$ cat config.mk
export PLATFORM = asap7
export DESIGN_NAME = sram_port_arbiter
export DESIGN_NICKNAME = d
export VERILOG_FILES = /design/src/rtl/sram_arb_pkg.sv /design/src/rtl/sram_port_arbiter_rr_arbiter.sv /design/src/rtl/sram_port_arbiter.sv
export SDC_FILE = /design/constraint.sdc
export NUM_CORES = 1
export LEC_CHECK = 0
export BUFFER_PORTS_ARGS = -buffer_cell BUFx2_ASAP7_75t_R
export CORE_UTILIZATION = 38
export CORNER = BC
export DETAILED_ROUTE_END_ITERATION = 12
export GPL_TIMING_DRIVEN = 0
export PLACE_DENSITY = 0.63
export SLEW_MARGIN = 25
export SYNTH_ARGS = -nofsm -noshare
export SYNTH_HDL_FRONTEND = slang
export SYNTH_SLANG_ARGS = --single-unit
$ cat constraint.sdc
# times in ps, capacitances in fF
create_clock -name clk -period 210 [get_ports clk]
set_input_delay 52.5 -clock clk [delete_from_list [all_inputs] [get_ports clk]]
set_output_delay 52.5 -clock clk [all_outputs]
set_load 5 [all_outputs]
$ cat src/rtl/sram_arb_pkg.sv
// Shared types and defaults for the SRAM single-port arbiter.
package sram_arb_pkg;

  typedef enum logic {
    ST_INIT,
    ST_RUN
  } state_e;

  localparam int unsigned DEF_NREQ  = 2;
  localparam int unsigned DEF_AW    = 9;
  localparam int unsigned DEF_DW    = 8;
  localparam int unsigned DEF_DEPTH = 512;

  // Requester tag width; never zero so a tag field always exists.
  function automatic int unsigned tag_w(input int unsigned nreq);
    return (nreq > 1) ? $clog2(nreq) : 1;
  endfunction

endpackage

$ cat src/rtl/sram_port_arbiter_rr_arbiter.sv
// Combinational round-robin picker: first request at or after rr_ptr, modulo NREQ.
module rr_arbiter
  import sram_arb_pkg::*;
#(
  parameter int unsigned NREQ = DEF_NREQ,
  parameter int unsigned TW   = tag_w(NREQ)
) (
  input  logic [NREQ-1:0] req,
  input  logic [TW-1:0]   rr_ptr,
  output logic [NREQ-1:0] gnt_c,
  output logic [TW-1:0]   gnt_idx_c,
  output logic            gnt_any_c
);

  int unsigned    idx;
  logic [TW-1:0]  sel;

  always_comb begin
    gnt_c     = '0;
    gnt_idx_c = '0;
    gnt_any_c = 1'b0;
    idx       = 0;
    sel       = '0;
    for (int unsigned k = 0; k < NREQ; k++) begin
      // rr_ptr < NREQ and k < NREQ, so one subtraction wraps any NREQ
      idx = 32'(rr_ptr) + k;
      if (idx >= NREQ) idx = idx - NREQ;
      sel = TW'(idx);
      if (!gnt_any_c && req[sel]) begin
        gnt_c[sel] = 1'b1;
        gnt_idx_c  = sel;
        gnt_any_c  = 1'b1;
      end
    end
  end

endmodule

$ cat src/rtl/sram_port_arbiter.sv
// Shares the RW port of a 512x8 OpenRAM macro between NREQ requesters, with a
// post-reset clear sweep, round-robin grant and a tagged two-stage read return.
module sram_port_arbiter
  import sram_arb_pkg::*;
#(
  parameter int unsigned   NREQ     = DEF_NREQ,
  parameter int unsigned   AW       = DEF_AW,
  parameter int unsigned   DW       = DEF_DW,
  parameter int unsigned   DEPTH    = DEF_DEPTH,
  parameter bit            INIT_EN  = 1'b1,
  parameter logic [DW-1:0] INIT_VAL = '0
) (
  input  logic              clk,
  input  logic              rst,
  input  logic [NREQ-1:0]   req_valid,
  input  logic [NREQ-1:0]   req_we,
  input  logic [NREQ*AW-1:0] req_addr,
  input  logic [NREQ*DW-1:0] req_wdata,
  output logic [NREQ-1:0]   req_ready,
  output logic [NREQ-1:0]   rsp_valid,
  output logic [DW-1:0]     rsp_rdata,
  output logic              init_done,
  output logic              sram_csb0,
  output logic              sram_web0,
  output logic [AW-1:0]     sram_addr0,
  output logic [DW-1:0]     sram_din0,
  input  logic [DW-1:0]     sram_dout0
);

  localparam int unsigned TW = tag_w(NREQ);

  state_e          state_q, state_d;
  logic [AW-1:0]   init_addr_q, init_addr_d;
  logic [TW-1:0]   rr_ptr_q, rr_ptr_d;
  logic [AW-1:0]   addr_q, addr_d;
  logic [DW-1:0]   din_q, din_d;
  logic            init_done_q, init_done_d;
  logic            p1_vld_q, p1_vld_d;
  logic [TW-1:0]   p1_id_q, p1_id_d;
  logic [NREQ-1:0] rsp_valid_q, rsp_valid_d;
  logic [DW-1:0]   rsp_rdata_q, rsp_rdata_d;

  logic [NREQ-1:0] gnt_c;
  logic [TW-1:0]   gnt_idx_c;
  logic            gnt_any_c;

  rr_arbiter #(
    .NREQ (NREQ),
    .TW   (TW)
  ) u_arb (
    .req       (req_valid),
    .rr_ptr    (rr_ptr_q),
    .gnt_c     (gnt_c),
    .gnt_idx_c (gnt_idx_c),
    .gnt_any_c (gnt_any_c)
  );

  // Next state, macro pin mux and response pipeline.
  always_comb begin
    state_d     = state_q;
    init_addr_d = init_addr_q;
    rr_ptr_d    = rr_ptr_q;
    p1_vld_d    = 1'b0;
    p1_id_d     = p1_id_q;
    req_ready   = '0;
    sram_csb0   = 1'b1;
    sram_web0   = 1'b1;
    sram_addr0  = addr_q;
    sram_din0   = din_q;

    case (state_q)
      ST_INIT: begin
        sram_csb0  = 1'b0;
        sram_web0  = 1'b0;
        sram_addr0 = init_addr_q;
        sram_din0  = INIT_VAL;
        if (init_addr_q == AW'(DEPTH - 1)) begin
          state_d = ST_RUN;
        end else begin
          init_addr_d = init_addr_q + AW'(1);
        end
      end
      default: begin
        if (gnt_any_c) begin
          req_ready  = gnt_c;
          sram_csb0  = 1'b0;
          sram_web0  = ~req_we[gnt_idx_c];
          sram_addr0 = req_addr[gnt_idx_c*AW +: AW];
          sram_din0  = req_wdata[gnt_idx_c*DW +: DW];
          rr_ptr_d   = (gnt_idx_c == TW'(NREQ - 1)) ? '0 : gnt_idx_c + TW'(1);
          p1_vld_d   = ~req_we[gnt_idx_c];
          p1_id_d    = gnt_idx_c;
        end
      end
    endcase

    // Idle cycles re-drive the last address/data, so capture whatever was driven.
    addr_d      = sram_addr0;
    din_d       = sram_din0;
    init_done_d = (state_d == ST_RUN);

    rsp_valid_d = '0;
    if (p1_vld_q) rsp_valid_d[p1_id_q] = 1'b1;
    rsp_rdata_d = p1_vld_q ? sram_dout0 : rsp_rdata_q;

    if (rst) begin
      req_ready  = '0;
      sram_csb0  = 1'b1;
      sram_web0  = 1'b1;
      sram_addr0 = '0;
      sram_din0  = '0;
    end
  end

  always_ff @(posedge clk) begin
    if (rst) begin
      state_q     <= INIT_EN ? ST_INIT : ST_RUN;
      init_addr_q <= '0;
      rr_ptr_q    <= '0;
      addr_q      <= '0;
      din_q       <= '0;
      init_done_q <= 1'b0;
      p1_vld_q    <= 1'b0;
      p1_id_q     <= '0;
      rsp_valid_q <= '0;
      rsp_rdata_q <= '0;
    end else begin
      state_q     <= state_d;
      init_addr_q <= init_addr_d;
      rr_ptr_q    <= rr_ptr_d;
      addr_q      <= addr_d;
      din_q       <= din_d;
      init_done_q <= init_done_d;
      p1_vld_q    <= p1_vld_d;
      p1_id_q     <= p1_id_d;
      rsp_valid_q <= rsp_valid_d;
      rsp_rdata_q <= rsp_rdata_d;
    end
  end

  assign rsp_valid = rsp_valid_q;
  assign rsp_rdata = rsp_rdata_q;
  assign init_done = init_done_q;

endmodule

# [Word level (Yosys, flattened, before mapping)]
# Cells that the tools add are included.
[op_classes] bitwise_logic=6 eq_ne=1 muxes=38 n_shift=2 multipliers=1 div=0 n_addsub=5 n_reduce_logical=9 n_lt_le_gt_ge=9
[op_table] cell="$mux W9" count=3
[op_table] cell="$mux W1" count=24
[op_table] cell="$mux W8" count=3
[op_table] cell="$shiftx A18 B6 Y9" count=1
[op_table] cell="$shiftx A16 B5 Y8" count=1
[op_table] cell="$mux W2" count=5
[op_table] cell="$add A9 B1 Y9 const B" count=1
[op_table] cell="$eq A9 B9 Y1 const B" count=1
[op_table] cell="$lt A1 B2 Y1 const B" count=4
[op_table] cell="$mul A1 B4 Y5 const B" count=1
[op_table] cell="$not A1 Y1" count=5
[op_table] cell="$logic_and A1 B1 Y1" count=4
[op_table] cell="$reduce_and A2 Y1" count=2
[op_table] cell="$demux W1 S1" count=3
[op_table] cell="$ge A1 B1 Y1 const B" count=3
[op_table] cell="$reduce_or A3 Y1" count=1
[op_table] cell="$add A1 B1 Y2 const B" count=1
[op_table] cell="$ge A1 B2 Y1 const B" count=1
[op_table] cell="$ge A2 B2 Y1 const B" count=1
[op_table] cell="$or A2 B2 Y2" count=1
[op_table] cell="$reduce_or A2 Y1" count=1
[op_table] cell="$sub A1 B1 Y1 const B" count=2
[op_table] cell="$add A1 B1 Y1 const B" count=1
[op_table] cell="$logic_not A1 Y1" count=1
[word_totals] romBits=0 n_memories=0 latchBits=0 elab_cells=80 ramBits=0 reg_bits=40

# [Logic depth before layout (Yosys ltp)]
# Gate-level depths: netlist of run 1.
[depth] ltp_word=14 mapped_depth=7

# [Cells and area by module]
# From an unflattened synthesis of run 1, not the netlist that was laid out.
[unflattened] hier_cells=236 area_unflattened_um2=29.145
[modules_own_cells] module="sram_port_arbiter" n_inst=1 cells_each=231 seq_area_each_um2=11.664 area_per_inst_um2=28.679
[modules_own_cells] module="rr_arbiter" n_inst=1 cells_each=5 seq_area_each_um2=0.000 area_per_inst_um2=0.467

# [Worst setup path after synthesis of run 1]
# No wires, ideal clock.
[synth_timing] kind="input to output" from="in req_valid[0]" to="out sram_addr0[6]" path_slack_ps=-9.8 n_path_buf=3 cell_stages=6 arrival_ps=167.3 t_required_ps=157.5 path_cell_list="BUFx3 -> OR3x1 -> BUFx3 -> BUFx6f -> OAI22x1 -> OA21x2"
[synth_between] elab_chain_len=11 word_cells_on_any_way=15 cone_classes="mul (1); shift (1); mux (11); reduce/logical (2)"
[synth_lines] element="start, declared" line_no="sram_port_arbiter.sv:15" text="input logic [NREQ-1:0] req_valid,"
[synth_lines] element="$mux W1 (not written as such) (2 in series)" line_no="sram_port_arbiter_rr_arbiter.sv:29" text="if (!gnt_any_c && req[sel]) begin"
[synth_lines] element="$mux W1" line_no="sram_port_arbiter_rr_arbiter.sv:29"
[synth_lines] element="$logic_not A1 Y1" line_no="sram_port_arbiter_rr_arbiter.sv:29"
[synth_lines] element="$logic_and A1 B1 Y1" line_no="sram_port_arbiter_rr_arbiter.sv:29"
[synth_lines] element="$mux W1" line_no="sram_port_arbiter_rr_arbiter.sv:29"
[synth_lines] element="$mul A1 B4 Y5" line_no="sram_port_arbiter.sv:88" text="sram_addr0 = req_addr[gnt_idx_c*AW +: AW];"
[synth_lines] element="$shiftx A18 B6 Y9" line_no="sram_port_arbiter.sv:88"
[synth_lines] element="$mux W9 *" line_no="sram_port_arbiter.sv:84" text="if (gnt_any_c) begin"
[synth_lines] element="$mux W9 *" line_no="sram_port_arbiter.sv:71" text="case (state_q)"
[synth_lines] element="$mux W9 *" line_no="sram_port_arbiter.sv:106" text="if (rst) begin"
[synth_lines] element="end, declared" line_no="sram_port_arbiter.sv:25" text="output logic [AW-1:0] sram_addr0,"
# Every way passes the cells marked *; elsewhere a longest branch is shown, timed or not. The select of a mux whose other input is x is not followed.

# [Worst setup path in the final report of run 1]
[layout_timing] from="reg rr_ptr_q" to="out sram_addr0[4]"
[layout_between] elab_chain_len=13 word_cells_on_any_way=22 cone_classes="add/sub (3); mul (1); order compare (2); shift (1); mux (13); reduce/logical (2)"
[layout_lines] element="start, declared" line_no="sram_port_arbiter.sv:34" text="logic [TW-1:0] rr_ptr_q, rr_ptr_d;"
[layout_lines] element="start signal, assigned" line_no="sram_port_arbiter.sv:130" text="rr_ptr_q <= rr_ptr_d;"
[layout_lines] element="$ge A1 B2 Y1 or $sub A1 B1 Y1 (tied branches)" line_no="sram_port_arbiter_rr_arbiter.sv:27" text="if (idx >= NREQ) idx = idx - NREQ;"
[layout_lines] element="$mux W1" line_no="sram_port_arbiter_rr_arbiter.sv:27"
[layout_lines] element="$mux W1 (not written as such) (2 in series)" line_no="sram_port_arbiter_rr_arbiter.sv:29"
[layout_lines] element="$mux W1" line_no="sram_port_arbiter_rr_arbiter.sv:29"
[layout_lines] element="$logic_not A1 Y1" line_no="sram_port_arbiter_rr_arbiter.sv:29"
[layout_lines] element="$logic_and A1 B1 Y1" line_no="sram_port_arbiter_rr_arbiter.sv:29"
[layout_lines] element="$mux W1" line_no="sram_port_arbiter_rr_arbiter.sv:29"
[layout_lines] element="$mul A1 B4 Y5" line_no="sram_port_arbiter.sv:88"
[layout_lines] element="$shiftx A18 B6 Y9" line_no="sram_port_arbiter.sv:88"
[layout_lines] element="$mux W9 *" line_no="sram_port_arbiter.sv:84"
[layout_lines] element="$mux W9 *" line_no="sram_port_arbiter.sv:71"
[layout_lines] element="$mux W9 *" line_no="sram_port_arbiter.sv:106"
# Marks and branches as above.

==> results.sh, run 1 <==
export IMPL_place_detailed_hpwl_microns=559
export IMPL_grt_ovfl_total=0
export IMPL_maxSlewHeadroom=0.836
export IMPL_synth_seq_cells=40
export IMPL_layout_drive_gt1_share=0.622
export IMPL_synth_area_sq_um=30.5
export IMPL_antenna_cells=0
export IMPL_ir_worst_vdd_uv=3500
export IMPL_netlist_instances=236
export IMPL_gr_usage_all_layers=0.0761
export IMPL_ant_nets=0
export IMPL_fin_worst_skew_ps=3.14
export IMPL_synthTopCellsByCount="OA21x2, DFFHQNx1, AND3x1"
export IMPL_finalMaxSlewViolations=0
export IMPL_drc=0
export IMPL_portBuffers=77
export IMPL_cts_root_buf="BUFx2"
export IMPL_synth_top_area_share=0.382
export IMPL_tns_ps=-833
export IMPL_cts_tree="done"
export IMPL_worst_path_max_fanout=10
export IMPL_via_per_inst=6.33
export IMPL_required_ps=158
export IMPL_syn_nets=284
export IMPL_synthArstFlopShare=0
export IMPL_clock_latency_ps=39
export IMPL_syn_avg_cell_area_sq_um=0.129
export IMPL_violations="negative setup slack"
export IMPL_hold_viol=0
export IMPL_rsz0062_at_grt="true"
export IMPL_numCtsBuffers=5
export IMPL_power_uw=533
export IMPL_wl_m3_microns=349
export IMPL_synth_main_ff_cell="DFFHQNx1"
export IMPL_num_rows=32
export IMPL_grt_pass1_wl_mm=1.17
export IMPL_tightest_slew_ps=52.5
export IMPL_arrival_ps=200
export IMPL_min_period_ps=252
export IMPL_synth_top_cell_by_area="DFFHQNx1"
export IMPL_crit_path_end_kind="output port"
export IMPL_power_density_nw_per_um2=12400
export IMPL_cellLeakagePower_nw=33.6
export IMPL_wl_m4_microns=65
export IMPL_start_util=0.396
export IMPL_design_die_area_sq_um=120
export IMPL_setup_violations=21
export IMPL_hold_path_class="in2reg"
export IMPL_wl_microns=745
export IMPL_clock_sinks=40
export IMPL_drt_initial_drc_count=90
export IMPL_ctsHoldBuffers=0
export IMPL_syn_to_final_growth_pct=41.6
export IMPL_routabilityCongestion=0.526
export IMPL_dr_pass1_iters=4
export IMPL_clk_pin_slew_ps=26
export IMPL_core_area_sq_um=77.0
export IMPL_clockBufferDepth=2
export IMPL_ys_warnings_count=1
export IMPL_period_share=1.20
export IMPL_grt_pass1_vias=2418
export IMPL_grt_max_degree=12
export IMPL_die_y_microns=11.0
export IMPL_synth_cell_types=29
export IMPL_start_kind="flop"
export IMPL_fillers=433
export IMPL_wl_per_cell_microns=1.86
export IMPL_max_freq_mhz=3960
export IMPL_synth_area_leaders="DFFHQNx1, OA21x2, AND3x1, OAI22x1, OA211x2"
export IMPL_maxCapViolations=0
export IMPL_wl_m2_microns=279
export IMPL_dieWidth_microns=11.0
export IMPL_nets=384
export IMPL_yosysMostFrequentCell="OA21x2"
export IMPL_cts_htree_levels=2
export IMPL_outcome="finished with violations"
export IMPL_vias=2531
export IMPL_layout_setup_ws_ps=-42.4
export IMPL_num_io_pins=80
export IMPL_synth_seq_area_share=0.382
export IMPL_fin_hold_ws_ps=29.0
export IMPL_worst_setup_path_type="reg2out"
## sequential cells by signal, indices dropped and copies added, names as in the netlist
| register | cells |
|---|---|
| init_addr_q | 9 |
| din_q | 8 |
| p1_id_q | 1 |
| rsp_rdata | 8 |
| rsp_valid | 2 |
| rr_ptr_q | 1 |
| init_done | 1 |
| addr_q | 9 |
| p1_vld_q | 1 |
## layout by cell type, fill, tap and decap left out, types with 9 or more instances in the layout
cell,count
BUFx2,68
OA21x2,55
DFFHQNx1,39
BUFx6f,34
AND3x1,22
INVx1,18
BUFx3,12
OA211x2,11
OAI22x1,11
NOR2x1,11
OR2x2,9
## logic make-up after synthesis
kind of cell    count (synthesis)  share of synthesized area
simple gates                   68                      0.204
buf+inv                        38                     0.0827
xor+xnor                        2                     0.0105
compound gates                 88                      0.320
flops                          40                      0.382
## area by class of cell
type                    count  area, sq um  share of cell area
clock buffers               7        0.671              0.0155
inverters                  19        0.904              0.0209
plain buffers              18         2.23              0.0517
multi-input cells         158         16.5               0.382
well taps                  64         1.87              0.0432
repair buffers             94         9.35               0.216
flip-flops and latches     40         11.7               0.270
## power breakdown
group | total, mW | switching (mW) | leakage, nW | internal, mW
combinational | 0.0788 | 0.0348 | 26.5 | 0.0440
clock | 0.163 | 0.0923 | 0.489 | 0.0705
sequential | 0.292 | 0.00355 | 6.63 | 0.288
## stage by stage
step	std cells	utilization	setup slack [ps]	instance area, sq um
after CTS	396	0.548	-40.7	42.2
after detailed placement	377	0.498	-44.0	38.3
after global routing	400	0.561	-47.8	43.2
after floorplan	236	-	0.142	30.8
after global placement	377	0.498	-44.2	38.3
final	400	0.561	-42.4	43.2
## final timing paths
check        cells past startpoint                           to                        start  slack (ps)
max                              6                sram_addr0[4]        rr_ptr_q$_SDFFE_PP0P_         -42
min                              2  init_addr_q[8]$_SDFFE_PP0P_                          rst          29
min reg2reg                      1      rsp_valid[0]$_SDFF_PP0_         p1_id_q$_SDFFE_PP0P_          45
max reg2reg                      4  init_addr_q[6]$_SDFFE_PP0P_  init_addr_q[0]$_SDFFE_PP0P_          33
## routing by layer
layer / part of all wire / global-route usage / up-vias
M1: - / - / 1021
M2: 0.37 / 0.162 / 1272
M3: 0.47 / 0.143 / 177
M4: 0.087 / 0.0292 / 61
M5: 0.067 / 0.0397 / 0
M6: 0 / 0 / 0
M7: 0 / 0 / -
## critical path, stage by stage (launching register included)
cell	delay [ps]
DFFHQNx2	54
NAND2x2	18
BUFx6f	18
AND3x1	18
OA21x2	17
OA21x2	18
BUFx6f	14
## timing repair
action	CTS	global route
endpoints found under the setup margin	22	22
pin swaps	9	9
setup buffers	12	3
gates resized for setup	78	14
endpoints found under the hold margin	0	0
gates cloned	1	1
(Power assumes the default switching activity.)
==> inputs of run 2 (changes only) <==
==> constraint.sdc (replaced) <==
# times in ps, capacitances in fF
create_clock -name clk -period 230 [get_ports clk]
set_input_delay 57.5 -clock clk [delete_from_list [all_inputs] [get_ports clk]]
set_output_delay 57.5 -clock clk [all_outputs]
set_load 5 [all_outputs]
==> run 2 against run 1 <==
Against the previous run:
- the run still ends with negative setup slack unresolved
- global-route usage is 0.32 points lower
- cell area is 1.3% lower
- combinational power is 12% lower
- sequential power is 8.6% lower
- critical path depth is 1 higher
- register-to-register slack better by 18 ps
- critical path type unchanged
- largest power group unchanged
- highest routed layer unchanged
==> results.sh, run 2 (same netlist as run 1, synthesis figures left out) <==
export IMPL_ctsHoldBuffers=0
export IMPL_r2r_start="init_addr_q[3]$_SDFFE_PP0P_"
export IMPL_cpMaxStageDelayCell="DFFHQNx1"
export IMPL_antenna_cells=0
export IMPL_wl_m3_microns=322
export IMPL_reg2reg_depth=4
export IMPL_wl_m2_microns=281
export IMPL_nets=382
export IMPL_via_per_inst=6.20
export IMPL_arrival_ps=201
export IMPL_violations="negative setup slack"
export IMPL_final_cell_mix="BUFx2, OA21x2, DFFHQNx1"
export IMPL_cts_tree="done"
export IMPL_tightest_slew_ps=43.8
export IMPL_portBuffers=77
export IMPL_drc=0
export IMPL_clockBufferDepth=2
export IMPL_cpPeakStageDelay_ps=41
export IMPL_maxCapViolations=0
export IMPL_r2r_slack_ps=51
export IMPL_gr_usage_all_layers=0.0729
export IMPL_cellLeakagePower_nw=32.0
export IMPL_dr_pass1_iters=3
export IMPL_clock_latency_ps=40
export IMPL_worst_path_max_fanout=9
export IMPL_hp_start="req_we[0]"
export IMPL_crit_path_end_kind="output port"
export IMPL_layout_setup_ws_ps=-28.9
export IMPL_ant_nets=0
export IMPL_rr_endpoint="init_addr_q[6]$_SDFFE_PP0P_"
export IMPL_place_detailed_hpwl_microns=555
export IMPL_wl_microns=704
export IMPL_tns_ps=-514
export IMPL_grt_pass1_wl_mm=1.11
export IMPL_numCtsBuffers=5
export IMPL_outcome="finished with violations"
export IMPL_grt_max_degree=14
export IMPL_wl_m4_microns=51
export IMPL_crit_start="init_done$_SDFF_PP0_"
export IMPL_wl_per_cell_microns=1.76
export IMPL_rsz0062_at_grt="true"
export IMPL_reg_top3="addr_q: 9 flops, init_addr_q: 9 flops"
export IMPL_cp_cell_sequence="BUFx6f, INVx5, OA21x2, BUFx6f, OA21x2, OA21x2, BUFx4f"
export IMPL_critPathBufInv=4
export IMPL_cts_htree_levels=2
export IMPL_setup_violations=20
export IMPL_cts_root_buf="BUFx2"
export IMPL_fillers=435
export IMPL_dieWidth_microns=11.0
export IMPL_layout_commonest_cell="BUFx2"
export IMPL_grt_pass1_vias=2378
export IMPL_grt_ovfl_total=0
export IMPL_finalMaxSlewViolations=0
export IMPL_die_y_microns=11.0
export IMPL_period_share=1.13
export IMPL_min_period_ps=259
export IMPL_num_io_pins=80
export IMPL_start_util=0.396
export IMPL_hold_path_class="in2reg"
export IMPL_critPathTopFamily="compound AO/OA/AOI/OAI gates"
export IMPL_ir_worst_vdd_uv=5490
export IMPL_worst_setup_path_type="reg2out"
export IMPL_power_density_nw_per_um2=13700
export IMPL_required_ps=173
export IMPL_clock_sinks=40
export IMPL_max_freq_mhz=3860
export IMPL_syn_to_final_growth_pct=39.7
export IMPL_design_die_area_sq_um=120
export IMPL_utilization=0.554
export IMPL_start_kind="flop"
export IMPL_cp_common_cell="OA21x2"
export IMPL_clk_pin_slew_ps=30
export IMPL_core_area_sq_um=77.0
export IMPL_routabilityCongestion=0.544
export IMPL_cp_depth=7
export IMPL_vias=2472
export IMPL_maxSlewHeadroom=0.863
export IMPL_crit_end="sram_din0[5]"
export IMPL_hold_viol=0
export IMPL_fin_worst_skew_ps=3.54
export IMPL_layout_drive_gt1_share=0.624
export IMPL_drt_initial_drc_count=59
export IMPL_num_rows=32
[run 2: changes by cell type in the layout (fill, tap and decap cells not counted), sizes merged]
cell	previous run	this run
BUF	119	118
[run 2: how the worst min path moves through the flow]
stage / slack (ps) / cells after the start / to
floorplan: 42 / 1 / rsp_valid[0]$_SDFF_PP0_
global placement: 44 / 1 / rsp_valid[0]$_SDFF_PP0_
detailed placement: 44 / 1 / rsp_valid[0]$_SDFF_PP0_
CTS: 31 / 2 / rr_ptr_q$_SDFFE_PP0P_
global route: 30 / 3 / p1_vld_q$_SDFF_PP0_
finish: 33 / 3 / p1_vld_q$_SDFF_PP0_
[run 2: per-layer routing]
metal / vias up / GRT usage / share of wire
M6: 0 / 0 / 0
M3: 128 / 0.135 / 0.46
M1: 1018 / - / -
M5: 0 / 0.0349 / 0.067
M4: 57 / 0.0312 / 0.072
M2: 1269 / 0.158 / 0.40
M7: - / 0 / 0
[run 2: final cells by class]
| type | count | area (sq um) | area share |
|---|---|---|---|
| plain buffers | 18 | 1.90 | 0.0445 |
| clock buffers | 8 | 1.36 | 0.0318 |
| inverters | 19 | 0.904 | 0.0212 |
| multi-input cells | 158 | 16.5 | 0.387 |
| flip-flops and latches | 40 | 11.7 | 0.274 |
| well taps | 64 | 1.87 | 0.0438 |
| repair buffers | 92 | 8.43 | 0.198 |
[run 2: worst min-delay path, stage by stage]
cell and delay [ps]:
BUFx2 11, OAI22x1 6, AND2x2 13
[run 2: power by group]
part           switching (mW)  total (mW)  internal (mW)
registers             0.00326       0.267          0.263
clock network          0.0931       0.248          0.155
logic                  0.0308      0.0695         0.0387
[run 2: metrics by stage]
stage	setup slack, ps	instance area [sq um]	instances	power [mW]	hold slack (ps)
finish	-28.9	42.6	399	0.584	32.8
global route	-35.0	42.6	399	0.598	30.1
global placement	-30.7	38.0	377	0.341	43.6
CTS	-28.5	42.2	397	0.586	31.3
detailed placement	-30.9	38.0	377	0.342	44.0
floorplan	0.200	30.5	236	0.317	42.0
[run 2: timing repair]
item / 4_1_cts / 5_1_grt
setup buffers: 11 / 1
endpoints found under the setup margin: 22 / 22
pin swaps: 15 / 11
cloned: 2 / 1
gates resized for setup: 64 / 10
==> inputs of run 3 (changes only) <==
--- a/config.mk
+++ b/config.mk
@@ -14,4 +14,6 @@
 export SLEW_MARGIN = 25
 export SYNTH_ARGS = -nofsm -noshare
 export SYNTH_HDL_FRONTEND = slang
+export SYNTH_HIERARCHICAL = 1
+export SYNTH_MINIMUM_KEEP_SIZE = 0
 export SYNTH_SLANG_ARGS = --single-unit
==> run 3 against run 2 <==
Against the previous run:
- the flow still finishes with violations (negative setup slack)
- worst hold slack improved by 11 ps
- synthesized cell count unchanged
- critical path depth increased by 1
- area after synthesis decreased by 4.4%
- cell area decreased by 5.1%
- utilization decreased by 1.5 points
- maximum frequency decreased by 5.1%
- combinational power increased by 16%
- non-clock buffer count decreased by 9
- count of clock-buffer cells in the layout decreased by 1
- global-route usage increased by 0.31 points
- clock power decreased by 40%
- critical path type unchanged
- critical endpoint is now sram_din0[6]
- largest cell class unchanged
- highest routed layer unchanged
==> results.sh, run 3 <==
export IMPL_outcome="finished with violations"
export IMPL_violations="negative setup slack"
export IMPL_synthArstFlopShare=0
export IMPL_core_area_sq_um=75.1
export IMPL_nets=375
export IMPL_synth_cell_types=25
export IMPL_arrival_ps=215
export IMPL_vias=2349
export IMPL_die_y_microns=10.8
export IMPL_grt_pass1_wl_mm=1.08
export IMPL_drc=0
export IMPL_reg_top3="addr_q: 9 flops, init_addr_q: 9 flops"
export IMPL_synth_top_area_share=0.400
export IMPL_tightest_slew_ps=46.2
export IMPL_syn_to_final_growth_pct=38.8
export IMPL_wl_microns=685
export IMPL_maxCapViolations=0
export IMPL_syn_avg_cell_area_sq_um=0.123
export IMPL_start_util=0.388
export IMPL_grt_ovfl_total=0
export IMPL_fin_worst_skew_ps=3.53
export IMPL_setup_violations=18
export IMPL_yosysMostFrequentCell="DFFHQNx1"
export IMPL_maxSlewHeadroom=0.855
export IMPL_synthTopCellsByCount="DFFHQNx1, INVx1, OA211x2"
export IMPL_rsz0062_at_grt="true"
export IMPL_numCtsBuffers=5
export IMPL_power_density_nw_per_um2=12300
export IMPL_cts_tree="done"
export IMPL_via_per_inst=6.01
export IMPL_required_ps=173
export IMPL_final_cell_mix="BUFx2, DFFHQNx1, INVx1"
export IMPL_synth_main_ff_cell="DFFHQNx1"
export IMPL_layout_setup_ws_ps=-42.8
export IMPL_drt_initial_drc_count=63
export IMPL_clock_latency_ps=39
export IMPL_layout_commonest_cell="BUFx2"
export IMPL_wl_per_cell_microns=1.75
export IMPL_cts_root_buf="BUFx2"
export IMPL_min_period_ps=273
export IMPL_cts_htree_levels=2
export IMPL_grt_max_degree=12
export IMPL_worst_path_max_fanout=10
export IMPL_start_kind="flop"
export IMPL_synth_seq_cells=40
export IMPL_antenna_cells=0
export IMPL_design_die_area_sq_um=116
export IMPL_ys_warnings_count=33
export IMPL_synth_area_sq_um=29.1
export IMPL_dpl_cell_count=379
export IMPL_finalMaxSlewViolations=0
export IMPL_hold_path_class="reg2reg"
export IMPL_syn_nets=284
export IMPL_num_io_pins=80
export IMPL_hold_viol=0
export IMPL_tns_ps=-715
export IMPL_place_detailed_hpwl_microns=515
export IMPL_layout_drive_gt1_share=0.541
export IMPL_portBuffers=79
export IMPL_num_rows=32
export IMPL_synth_top_cell_by_area="DFFHQNx1"
export IMPL_dr_pass1_iters=3
export IMPL_routabilityCongestion=0.527
export IMPL_clock_sinks=40
export IMPL_clk_pin_slew_ps=27
export IMPL_grt_pass1_vias=2328
export IMPL_max_freq_mhz=3670
export IMPL_ctsHoldBuffers=0
export IMPL_ant_nets=0
export IMPL_stdcell_count=391
export IMPL_utilization=0.538
export IMPL_gr_usage_all_layers=0.0760
export IMPL_crit_path_end_kind="output port"
export IMPL_fillers=421
export IMPL_clockBufferDepth=2
export IMPL_netlist_instances=236
export IMPL_dieWidth_microns=10.8
export IMPL_synth_area_leaders="DFFHQNx1, OA211x2, NAND2x1, AO21x1, AND2x2"
export IMPL_ir_worst_vdd_uv=2730
export IMPL_worst_setup_path_type="reg2out"
export IMPL_period_share=1.19
export IMPL_synth_seq_area_share=0.400
export IMPL_cellLeakagePower_nw=28.5
-- run 3: cell count changes in the layout (fill, tap and decap cells not counted), sizes merged, moves of 13 or more --
| cell | change |
|---|---|
| AND2 | +14 |
| AO21 | +17 |
| NAND2 | +16 |
| OA21 | -53 |
| INV | +13 |
| OA211 | +17 |
| AND3 | -17 |
-- run 3: layout make-up --
| class | count | area (sq um) | area share |
|---|---|---|---|
| Multi-Input combinational cell | 147 | 15.1 | 0.373 |
| Timing Repair Buffer | 84 | 7.79 | 0.193 |
| Tap cell | 64 | 1.87 | 0.0461 |
| Clock buffer | 7 | 0.671 | 0.0166 |
| Sequential cell | 40 | 11.7 | 0.288 |
| Inverter | 32 | 1.47 | 0.0364 |
| Buffer | 17 | 1.90 | 0.0469 |
-- run 3: report_power, final --
part / internal (mW) / switching, mW / leakage [nW] / total [mW]
clock network: 0.0643 / 0.0849 / 0.489 / 0.149
logic: 0.0448 / 0.0355 / 21.4 / 0.0803
registers: 0.263 / 0.00299 / 6.58 / 0.266
total: 0.372 / 0.123 / 28.5 / 0.496
-- run 3: timing repair --
action	4_1_cts	5_1_grt
setup endpoints to repair	21	20
resized for setup	66	6
setup buffers	3	1
cloned	1	0
pin swaps	3	1
hold endpoints to repair	0	0
-- run 3: kinds of logic (layout without fill, tap and decap cells) --
logic type	count (synthesis)	after routing	synth area share
compound gates	67	67	0.258
flops	40	40	0.400
simple gates	80	80	0.248
buf+inv	49	140	0.0940
-- run 3: worst max-delay path: stages, from the launching register on --
cell      delay (ps)
DFFHQNx1          42
INVx2              7
OA21x2            20
BUFx6f            16
BUFx6f            16
AND2x2            16
AO21x1            15
OA211x2           24
BUFx6f            15
-- run 3: worst paths after layout --
kind / start / to / slack [ps] / cells past startpoint
worst max-delay path: rr_ptr_q$_SDFFE_PP0P_ / sram_din0[6] / -43 / 8
worst min-delay path: p1_id_q$_SDFFE_PP0P_ / rsp_valid[0]$_SDFF_PP0_ / 44 / 1
worst max register to register: rr_ptr_q$_SDFFE_PP0P_ / addr_q[2]$_DFF_P_ / 54 / 8
worst min register to register: p1_id_q$_SDFFE_PP0P_ / rsp_valid[0]$_SDFF_PP0_ / 44 / 1
-- run 3: metal layers --
| metal | wire length, microns | global-route usage | vias to the layer above |
|---|---|---|---|
| M7 | 0 | 0 | - |
| M6 | 0 | 0 | 0 |
| M5 | 39 | 0.0324 | 0 |
| M4 | 70 | 0.0395 | 39 |
| M3 | 318 | 0.146 | 144 |
| M2 | 257 | 0.156 | 1195 |
| M1 | - | - | 971 |
-- run 3: through the flow --
step	area [sq um]	setup slack, ps	hold WS, ps	power (mW)
2_1_floorplan	29.6	0.363	41.0	0.323
3_3_place_gp	37.2	-38.4	42.5	0.348
3_5_place_dp	37.2	-38.0	43.5	0.348
4_1_cts	40.1	-42.7	43.7	0.497
5_1_grt	40.4	-50.4	43.3	0.508
6_report	40.4	-42.8	43.5	0.496
